===== src/rtl/router_input_port.sv =====
// router_input_port: decodes a serial LSB-first address, buffers payload bits in a bit-FIFO
// and replays them on the selected serial output once that output is free.
module router_input_port #(
    parameter int N_PORTS    = 16,
    parameter int PAD_CYCLES = 5,
    parameter int BUF_DEPTH  = 16
) (
    input  logic               clk,
    input  logic               reset_n,
    input  logic               frame_n,
    input  logic               valid_n,
    input  logic               din,
    input  logic [N_PORTS-1:0] busy,
    output logic [N_PORTS-1:0] frameo_n,
    output logic [N_PORTS-1:0] valido_n,
    output logic [N_PORTS-1:0] dout,
    output logic               idle,
    output logic               pkt_done,
    output logic               pkt_drop
);
    localparam int ADDR_W = $clog2(N_PORTS);
    localparam int PTR_W  = $clog2(BUF_DEPTH);
    localparam int CNT_W  = $clog2(PAD_CYCLES + ADDR_W + 1);

    localparam logic [CNT_W-1:0] CNT_ONE   = CNT_W'(1);
    localparam logic [CNT_W-1:0] ADDR_LAST = CNT_W'(ADDR_W - 1);
    localparam logic [CNT_W-1:0] PAD_LAST  = CNT_W'(PAD_CYCLES - 1);
    localparam logic [PTR_W-1:0] PTR_ONE   = PTR_W'(1);
    localparam logic [PTR_W:0]   LVL_ONE   = (PTR_W + 1)'(1);
    localparam logic [PTR_W:0]   FULL_LVL  = (PTR_W + 1)'(BUF_DEPTH);

    typedef enum logic [2:0] {
        S_IDLE,
        S_ADDR,
        S_PAD,
        S_DATA,
        S_DRAIN,
        S_DROP
    } state_t;

    state_t             state_q, state_d;
    logic [CNT_W-1:0]   cnt_q, cnt_d;
    logic [ADDR_W-1:0]  addr_q, addr_d;
    logic               grant_q, grant_d;
    logic               active_q, active_d;
    logic [PTR_W-1:0]   wr_ptr_q, wr_ptr_d;
    logic [PTR_W-1:0]   rd_ptr_q, rd_ptr_d;
    logic [PTR_W:0]     level_q, level_d;
    logic [1:0]         mem_q [BUF_DEPTH];
    logic [N_PORTS-1:0] frameo_q, frameo_d;
    logic [N_PORTS-1:0] valido_q, valido_d;
    logic [N_PORTS-1:0] dout_q, dout_d;
    logic               done_q, done_d;
    logic               drop_q, drop_d;

    logic push, flush, pop, empty, full, pop_last, pop_bit;

    // Address arrives LSB first: new bits enter at the top, so after ADDR_W shifts bit 0 sits at the LSB.
    function automatic logic [ADDR_W-1:0] shift_in(input logic [ADDR_W-1:0] a, input logic b);
        logic [ADDR_W-1:0] r;
        r = a >> 1;
        r[ADDR_W-1] = b;
        return r;
    endfunction

    assign empty = (level_q == '0);
    assign full  = (level_q == FULL_LVL);
    assign pop   = grant_q && !empty;
    assign {pop_last, pop_bit} = mem_q[rd_ptr_q];

    always_ff @(posedge clk) begin
        if (push) begin
            mem_q[wr_ptr_q] <= {frame_n, din};
        end
    end

    always_comb begin
        state_d = state_q;
        cnt_d   = cnt_q;
        addr_d  = addr_q;
        grant_d = grant_q;
        drop_d  = 1'b0;
        push    = 1'b0;
        flush   = 1'b0;
        case (state_q)
            S_IDLE: begin
                if (!frame_n) begin
                    addr_d = shift_in(addr_q, din);
                    if (ADDR_W == 1) begin
                        state_d = S_PAD;
                        cnt_d   = PAD_LAST;
                    end else begin
                        state_d = S_ADDR;
                        cnt_d   = ADDR_LAST;
                    end
                end
            end
            S_ADDR: begin
                if (frame_n) begin
                    drop_d  = 1'b1;
                    state_d = S_IDLE;
                end else begin
                    addr_d = shift_in(addr_q, din);
                    if (cnt_q == CNT_ONE) begin
                        state_d = S_PAD;
                        cnt_d   = PAD_LAST;
                    end else begin
                        cnt_d = cnt_q - CNT_ONE;
                    end
                end
            end
            S_PAD: begin
                if (frame_n) begin
                    drop_d  = 1'b1;
                    state_d = S_IDLE;
                end else if (cnt_q == '0) begin
                    state_d = S_DATA;
                end else begin
                    cnt_d = cnt_q - CNT_ONE;
                end
            end
            S_DATA: begin
                if (!valid_n) begin
                    if (full && !pop) begin
                        drop_d  = 1'b1;
                        state_d = S_DROP;
                    end else begin
                        push = 1'b1;
                        if (frame_n) begin
                            state_d = S_DRAIN;
                        end
                    end
                end
            end
            S_DRAIN: begin
                if (pop && pop_last) begin
                    state_d = S_IDLE;
                end
            end
            S_DROP: begin
                flush = 1'b1;
                if (frame_n) begin
                    state_d = S_IDLE;
                end
            end
            default: state_d = S_IDLE;
        endcase

        // Once granted, busy is ignored until the final bit leaves the FIFO.
        if ((state_q == S_DATA || state_q == S_DRAIN) && !grant_q && !busy[addr_q]) begin
            grant_d = 1'b1;
        end
        if (pop && pop_last) begin
            grant_d = 1'b0;
        end
    end

    always_comb begin
        wr_ptr_d = wr_ptr_q;
        rd_ptr_d = rd_ptr_q;
        level_d  = level_q;
        if (flush) begin
            wr_ptr_d = '0;
            rd_ptr_d = '0;
            level_d  = '0;
        end else begin
            if (push) wr_ptr_d = wr_ptr_q + PTR_ONE;
            if (pop)  rd_ptr_d = rd_ptr_q + PTR_ONE;
            case ({push, pop})
                2'b10:   level_d = level_q + LVL_ONE;
                2'b01:   level_d = level_q - LVL_ONE;
                default: level_d = level_q;
            endcase
        end
    end

    always_comb begin
        frameo_d = '1;
        valido_d = '1;
        dout_d   = '0;
        active_d = active_q;
        done_d   = pop && pop_last;
        if (pop) begin
            frameo_d[addr_q] = pop_last;
            valido_d[addr_q] = 1'b0;
            dout_d[addr_q]   = pop_bit;
            active_d         = !pop_last;
        end else if (active_q) begin
            // Input gap while a packet is being replayed: keep the frame open.
            frameo_d[addr_q] = 1'b0;
        end
    end

    always_ff @(posedge clk or negedge reset_n) begin
        if (!reset_n) begin
            state_q  <= S_IDLE;
            cnt_q    <= '0;
            addr_q   <= '0;
            grant_q  <= 1'b0;
            active_q <= 1'b0;
            wr_ptr_q <= '0;
            rd_ptr_q <= '0;
            level_q  <= '0;
            frameo_q <= '1;
            valido_q <= '1;
            dout_q   <= '0;
            done_q   <= 1'b0;
            drop_q   <= 1'b0;
        end else begin
            state_q  <= state_d;
            cnt_q    <= cnt_d;
            addr_q   <= addr_d;
            grant_q  <= grant_d;
            active_q <= active_d;
            wr_ptr_q <= wr_ptr_d;
            rd_ptr_q <= rd_ptr_d;
            level_q  <= level_d;
            frameo_q <= frameo_d;
            valido_q <= valido_d;
            dout_q   <= dout_d;
            done_q   <= done_d;
            drop_q   <= drop_d;
        end
    end

    assign frameo_n = frameo_q;
    assign valido_n = valido_q;
    assign dout     = dout_q;
    assign idle     = (state_q == S_IDLE);
    assign pkt_done = done_q;
    assign pkt_drop = drop_q;
endmodule


===== config.mk =====
export PLATFORM = asap7
export DESIGN_NAME = router_input_port
export DESIGN_NICKNAME = d
export VERILOG_FILES = /design/src/rtl/router_input_port.sv
export SDC_FILE = /design/constraint.sdc
export NUM_CORES = 1
export LEC_CHECK = 0
export BUFFER_PORTS_ARGS = -buffer_cell BUFx3_ASAP7_75t_R
export CELL_PAD_IN_SITES_DETAIL_PLACEMENT = 0
export CELL_PAD_IN_SITES_GLOBAL_PLACEMENT = 1
export CORE_UTILIZATION = 40
export CORNER = WC
export CTS_CLUSTER_DIAMETER = 20
export DETAILED_ROUTE_END_ITERATION = 6
export PLACE_DENSITY = 0.73
export SYNTH_ARGS = -nofsm -noshare
export SYNTH_HDL_FRONTEND = slang
export SYNTH_SLANG_ARGS = --single-unit
export TNS_END_PERCENT = 20

===== constraint.sdc =====
# times in ps, capacitances in fF
create_clock -name clk -period 560 [get_ports clk]
set_input_delay 112 -clock clk [delete_from_list [all_inputs] [get_ports clk]]
set_output_delay 112 -clock clk [all_outputs]
set_load 5 [all_outputs]

==> results.tsv, run 1 <==
metric	value	unit
holdWs	35.9	ps
grt_usage	7.07	%
p_leak	1000	nW
final_util	47.4	%
endpoint_kind	register	
cts_sinks	108	
r2r_end	level_q[3]	
drive_gt1_share	35.4	%
setup_viol	0	
initial_core_util	41.0	%
cts.clk_slew.worst_paths	49	ps
drc	0	
drtAntennaViolNets	0	
cts-hold-fix-buffers	0	
layout_min_cycle_time	545	ps
first_global_vias	5327	
startpoint_type	register	
first_iter_violations	152	
syn_avg_cell_area	0.146	sq um
postPlaceCellArea	97.0	sq um
finalCritPeriodShare	97.2	%
synth_area_leaders	DFFASRHQNx1 34%, DFFHQNx1 11%, NAND2x1 7.1%	
cts_buffer_depth	2	
die_y	16.6	um
io_pins	72	
fin_area	98.9	sq um
final-hold-violation-count	0	
crit_type	register to register	
max_freq	1.84	GHz
ys_ff_latch	108	
htree_levels	3	
synth-seq-area-share	44.6	%
num_antenna_cells	0	
grt_pass1_wl	2600	um
num_rows	53	
async_flop_share	70.4	%
wl	1570	um
areaGrowthSynthToFinish	15.5	%
yosysUniqueCellTypes	43	
synth_flop_cell	DFFASRHQNx1	
cp-startpoint	level_q[2]	
port_buffers	71	
rsz0062_at_grt	false	
worst_pin_slew	249	ps
drv_cap	0	
crit_end	level_q[3]	
die-area	276	sq um
first_pass_iters	3	
place_congestion	0.514	
r2r_slack	15	ps
synth_common_cells	80 x INVx1, 76 x DFFASRHQNx1, 69 x NAND2x1	
syn_area	85.6	sq um
cts_tree	built	
power.density	7600	nW/um^2
clk_latency	99	ps
via_per_inst	6.57	
status	complete, no violations	
fin_skew	9.80	ps
num_vias	5575	
synth_area_leader_cell	DFFASRHQNx1	
globalRouteOverflowTotal	0	
avgRoutedWirePerCell	1.85	um
clock_power_share	12.7	%
cp.required	629	ps
p_int	0.429	mW
hpwl	1200	um
synth_top_area_share	33.7	%
core	209	sq um
worst-endpoint-arrival	614	ps
crit_fanout	4	
ff2ff_path_depth	8	
synth.most_common_cell	INVx1	
numCtsBuffers	9	
power_frac_comb	52.4	%
slew_viol_final	0	
power_frac_seq	34.9	%
yosysWarnings	1	
regToRegStartpoint	level_q[2]	
slew_headroom	22.2	%
power.switching	0.321	mW
root_buffer	BUFx4	
p_sw_share	42.8	%
synthCells	587	
hold_class	input pin to asynchronous set/reset pin	
grt_max_degree	50	
ir_drop	2000	uV
fin_nets	761	
die_w	16.6	um
power by group through the flow:
stage	Clock (mW)	Combinational [mW]	Sequential (mW)
floorplan	0	0.361	0.254
global placement	0	0.390	0.267
detailed placement	0	0.394	0.268
CTS	0.0978	0.394	0.262
global route	0.103	0.415	0.265
finish	0.0957	0.394	0.262
worst max-delay path, stage by stage (launching register included):
cell and delay, ps:
DFFASRHQNx1 114, AND4x2 73, NAND3x1 22, AO21x1 47, FAx1 64, FAx1 57, OR4x1 71, AO221x1 52
OAI21x1 14
cell families after synthesis:
kind of cell / after synthesis / share of synthesized area (%)
flops: 108 / 44.6
xor+xnor: 2 / 0.375
buf+inv: 118 / 8.04
other cells: 1 / 0.0511
simple gates: 230 / 25.6
fa+ha+maj: 2 / 0.477
compound gates: 126 / 20.9
area by class of cell:
class	count	area, sq um
clock buffer	12	1.34
clock inverter	4	0.394
fill	1038	110
inverter	84	3.76
multi-input combinational	360	40.5
sequential	108	38.1
tap	106	3.09
tie	76	3.32
timing repair buffer	99	8.28
flip-flops by register name, indices dropped and copies added, names as in the netlist:
name      count
level_q       5
addr_q        4
rd_ptr_q      4
active_q      1
dout         16
cnt_q         4
pkt_drop      1
state_q       3
valido_n     16
pkt_done      1
grant_q       1
frameo_n     16
wr_ptr_q      4
mem_q        32
per-layer routing:
metal | track usage (%) | up-vias | routed length (um)
M7 | 0 | - | 0
M6 | 0 | 0 | 0
M5 | 1.94 | 0 | 42
M4 | 1.42 | 42 | 87
M3 | 14.0 | 232 | 767
M2 | 17.2 | 3101 | 673
M1 | - | 2200 | -
timing repair:
item	in CTS	in global routing
setup buffers	0	1
endpoints found under the hold margin	0	0
gates resized for setup	0	1
setup endpoints to repair	0	1
layout by cell type, fill, tap and decap left out, drive strengths merged, types with 4 or more instances in the layout:
cell	synthesis	routed
AOI22	4	4
BUF	34	111
AO31	7	7
TIEHI	1	76
AND2	45	45
OR3	27	27
AND4	4	4
AO32	5	5
OA21	42	42
DFFASRHQN	76	76
AOI21	8	8
OAI21	7	7
NOR2	13	13
INV	84	88
AO21	7	7
OR5	4	4
AO211	16	16
AND3	23	23
OR2	9	9
OA211	10	10
OA31	5	5
OR4	20	20
DFFHQN	32	32
AOI211	6	6
NAND3	12	12
NAND2	69	69
stage by stage:
step | setup WS (ps) | instances | setup TNS, ps | total power [mW]
after floorplan | -43.2 | 662 | -94.1 | 0.615
after global placement | 23.8 | 832 | 0 | 0.657
after detailed placement | 17.9 | 832 | 0 | 0.662
after CTS | 14.3 | 848 | 0 | 0.754
after global routing | 1.15 | 849 | 0 | 0.783
final | 15.5 | 849 | 0 | 0.751
how the worst min path moves through the flow:
stage	from	endpoint	slack, ps	cells past startpoint
after global routing	reset_n	cnt_q[3]	37	1
after global placement	wr_ptr_q[1]	wr_ptr_q[1]	95	1
after detailed placement	mem_q[2][1]	mem_q[2][1]	96	2
after CTS	reset_n	cnt_q[3]	43	1
after floorplan	reset_n	frameo_n[0]	69	0
final	reset_n	cnt_q[3]	36	1
Power figures use the tool's default switching activity.
==> run 2: changes to the inputs <==
- CELL_PAD_IN_SITES_DETAIL_PLACEMENT: 0 -> not set
- CELL_PAD_IN_SITES_GLOBAL_PLACEMENT: 1 -> not set
- PLACE_DENSITY: 0.73 -> 0.62
- SKIP_CTS_REPAIR_TIMING: not set -> 1
==> results.tsv, run 2 (synthesized netlist as in run 1, its figures left out) <==
metric	value	unit
status	complete, no violations	
first_pass_iters	3	
p_int	0.436	mW
first_iter_violations	104	
slew_headroom	22.2	%
finalWorstSetupSlack	23.6	ps
num_antenna_cells	0	
slew_viol_final	0	
numCtsBuffers	9	
initial_core_util	41.0	%
areaGrowthSynthToFinish	15.6	%
r2r_slack	24	ps
p_leak	1010	nW
io_pins	72	
p_sw_share	42.6	%
wl	1600	um
worst_pin_slew	249	ps
crit_fanout	3	
setup_viol	0	
dp_slack	20.4	ps
clock_power_share	13.7	%
htree_levels	3	
clk_latency	100	ps
num_vias	5559	
die_w	16.6	um
most-common-layout-cells	80 x INVx1, 76 x DFFASRHQNx1, 76 x TIEHIx1, 71 x BUFx3, 69 x NAND2x1	
final_util	47.4	%
ff2ff_path_depth	8	
rsz0062_at_grt	false	
drive_gt1_share	35.2	%
hold_class	input pin to asynchronous set/reset pin	
grt_pass1_wl	2580	um
max_freq	1.86	GHz
cts_tree	built	
hpwl	1210	um
grt_usage	7.04	%
cp_num_buf_inv	0	
drv_cap	0	
globalRouteOverflowTotal	0	
path_cells	AND5x2, OR2x2, AO21x1, FAx1, FAx1, OR4x1, AO221x1, OAI21x1	
power.density	7680	nW/um^2
die_y	16.6	um
largest_register_ffs	32	
first_global_vias	5236	
crit_slowest_cell	DFFASRHQNx1	
cts.clk_slew.worst_paths	48	ps
fin_nets	760	
port_buffers	71	
avgRoutedWirePerCell	1.89	um
power.switching	0.324	mW
holdWs	42.7	ps
die-area	276	sq um
startpoint_type	register	
worst-endpoint-arrival	610	ps
cts_buffer_depth	2	
final-hold-violation-count	0	
cp.required	633	ps
r2r_end	level_q[3]	
regToRegStartpoint	level_q[4]	
ir_drop	2360	uV
power_frac_comb	51.9	%
crit_type	register to register	
cp_slowest_stage_delay	116	ps
tns	0	ps
layout_commonest_cell	INVx1	
cts_sinks	108	
cp_num_cells	8	
cpMostUsedCell	FAx1	
finalCritPeriodShare	95.8	%
crit_family	simple AND/OR/NAND/NOR gates	
layout_min_cycle_time	536	ps
fin_skew	9.63	ps
drtAntennaViolNets	0	
num_rows	53	
drc	0	
crit_end	level_q[3]	
max_flop_register	mem_q	
core	209	sq um
via_per_inst	6.56	
cp-startpoint	level_q[4]	
place_congestion	0.529	
endpoint_kind	register	
root_buffer	BUFx4	
power_frac_seq	34.3	%
grt_max_degree	51	
## run 2: cell types whose count changed in the layout (fill, tap and decap cells not counted)
cell / delta
BUFx10: +3
BUFx8: -2
AND4x1: +1
AND4x2: -1
BUFx2: -1
INVx3: -1
INVx5: +1
INVx6: -1
## run 2: metal layers
metal	track usage, %	vias to the layer above	routed length [um]
M3	14.1	225	784
M2	16.8	3097	674
M5	1.50	0	39
M7	0	-	0
M1	-	2198	-
M6	0	0	0
M4	1.97	39	106
## run 2: worst min path at each step
stage / from / depth (start not counted) / end / slack, ps
2_1_floorplan: reset_n / 0 / frameo_n[0] / 69
3_3_place_gp: wr_ptr_q[1] / 1 / wr_ptr_q[1] / 96
3_5_place_dp: mem_q[2][1] / 2 / mem_q[2][1] / 97
4_1_cts: reset_n / 1 / rd_ptr_q[0] / 49
5_1_grt: reset_n / 1 / addr_q[1] / 45
6_report: reset_n / 1 / rd_ptr_q[0] / 43
## run 2: final cells by class
type / count / area, sq um
Fill cell: 1062 / 110
Multi-Input combinational cell: 360 / 40.5
Sequential cell: 108 / 38.1
Timing Repair Buffer: 98 / 8.21
Inverter: 84 / 3.76
Tie cell: 76 / 3.32
Tap cell: 106 / 3.09
Clock buffer: 13 / 1.60
Clock inverter: 3 / 0.306
## run 2: metrics by stage
step	cell area (sq um)	instances	power, mW
floorplan	88.9	662	0.615
global placement	97.0	831	0.657
detailed placement	97.0	831	0.662
CTS	98.9	847	0.762
global route	98.9	848	0.789
finish	98.9	848	0.760
## run 2: power groups by stage
stage / logic, mW / registers (mW) / clock network (mW)
floorplan: 0.361 / 0.254 / 0
global placement: 0.390 / 0.267 / 0
detailed placement: 0.395 / 0.267 / 0
CTS: 0.395 / 0.262 / 0.106
global route: 0.415 / 0.264 / 0.110
finish: 0.395 / 0.261 / 0.104
## run 2: worst reg2reg max path, delay by kind of cell, from the launching register on
family / cells / stage delay, ps
compound gates: 3 / 111
fa+ha+maj: 2 / 117
flops: 1 / 116
simple gates: 3 / 167
==> run 3: changes to the inputs <==
- PLACE_DENSITY: 0.62 -> 0.6
- clock period: 560 -> 550 ps (I/O delays scaled with it)
==> results.tsv, run 3 (synthesized netlist as in run 1, its figures left out) <==
metric	value	unit
status	complete, no violations	
cp.required	617	ps
slew_headroom	36.7	%
htree_levels	3	
power.density	7730	nW/um^2
cp_slowest_stage_delay	117	ps
clk_latency	97	ps
instances_no_fill	850	
slew_viol_final	0	
num_rows	53	
drive_gt1_share	35.5	%
ir_drop	2100	uV
cts_tree	built	
root_buffer	BUFx4	
first_pass_iters	3	
layout_min_cycle_time	538	ps
cts_sinks	108	
crit_fanout	4	
initial_core_util	41.0	%
port_buffers	71	
grt_pass1_wl	2580	um
rsz0062_at_grt	true	
postPlaceCellArea	97.2	sq um
cpMostUsedCell	FAx1	
num_vias	5590	
finalCritPeriodShare	97.8	%
avgRoutedWirePerCell	1.86	um
regToRegStartpoint	level_q[2]	
via_per_inst	6.58	
first_iter_violations	127	
max_flop_register	mem_q	
areaGrowthSynthToFinish	15.6	%
hpwl	1200	um
num_antenna_cells	0	
crit_slowest_cell	DFFASRHQNx1	
place_congestion	0.524	
fin_nets	762	
holdWs	24.4	ps
die_y	16.6	um
io_pins	72	
grt_max_degree	36	
globalRouteOverflowTotal	0	
cts.clk_slew.worst_paths	44	ps
crit_type	register to register	
fin_area	98.9	sq um
worst-endpoint-arrival	605	ps
endpoint_kind	register	
setup_viol	0	
cts_buffer_depth	2	
r2r_end	level_q[3]	
drtAntennaViolNets	0	
wl	1580	um
final-hold-violation-count	0	
grt_usage	6.98	%
first_global_vias	5221	
path_cells	AND5x2, OR2x2, AO21x1, FAx1, FAx1, OR4x1, AO221x1, OAI21x1	
ff2ff_path_depth	8	
power.total	0.764	mW
most-common-layout-cells	80 x INVx1, 76 x DFFASRHQNx1, 76 x TIEHIx1, 71 x BUFx3, 69 x NAND2x1	
drv_cap	0	
placedCellCount	833	
hold_class	input pin to asynchronous set/reset pin	
fill_cells	1047	
layout_commonest_cell	INVx1	
p_leak	1000	nW
fin_skew	7.44	ps
max_freq	1.86	GHz
drc	0	
die-area	276	sq um
core	209	sq um
die_w	16.6	um
largest_register_ffs	32	
worst_pin_slew	203	ps
r2r_slack	12	ps
startpoint_type	register	
numCtsBuffers	9	
run 3: metrics by stage:
stage          util, %  setup TNS (ps)  setup slack [ps]
5_1_grt           47.4           -7.16             -7.16
4_1_cts           47.4               0              11.1
6_report          47.4               0              11.9
2_1_floorplan        -            -124             -53.2
3_5_place_dp      46.6               0              19.2
3_3_place_gp      46.6               0              25.0
run 3: per-layer routing:
metal	global-route usage [%]	vias up	routed length, um
M7	0	-	0
M6	0	0	0
M4	1.59	42	103
M5	1.94	0	44
M1	-	2202	-
M3	13.7	251	762
M2	16.9	3095	672
run 3: area by class of cell:
| cell class | count | area [sq um] | area share, % |
|---|---|---|---|
| multi-input combinational | 360 | 40.5 | 41.0 |
| sequential | 108 | 38.1 | 38.6 |
| timing repair buffer | 100 | 8.43 | 8.52 |
| inverter | 84 | 3.76 | 3.80 |
| tie | 76 | 3.32 | 3.36 |
| tap | 106 | 3.09 | 3.12 |
| clock buffer | 13 | 1.41 | 1.43 |
| clock inverter | 3 | 0.248 | 0.251 |
run 3: power by group:
group,switching (mW),internal (mW)
clock network,0.0574,0.0376
registers,0.0401,0.225
logic,0.228,0.175
run 3: critical path: cells and delay by family (launching register included):
family / cells / cell delay [ps]
AND/OR/NAND/NOR: 3 / 161
adder cells (fa/ha/maj): 2 / 118
flip-flops: 1 / 117
AO/OA/AOI/OAI: 3 / 111
run 3: worst max-delay path by stage:
stage	startpoint	endpoint	slack, ps
floorplan	level_q[0]	level_q[3]	-53
global placement	valid_n	level_q[3]	25
detailed placement	valid_n	level_q[3]	19
CTS	level_q[2]	level_q[3]	11
global route	level_q[4]	level_q[3]	-7
finish	level_q[2]	level_q[3]	12
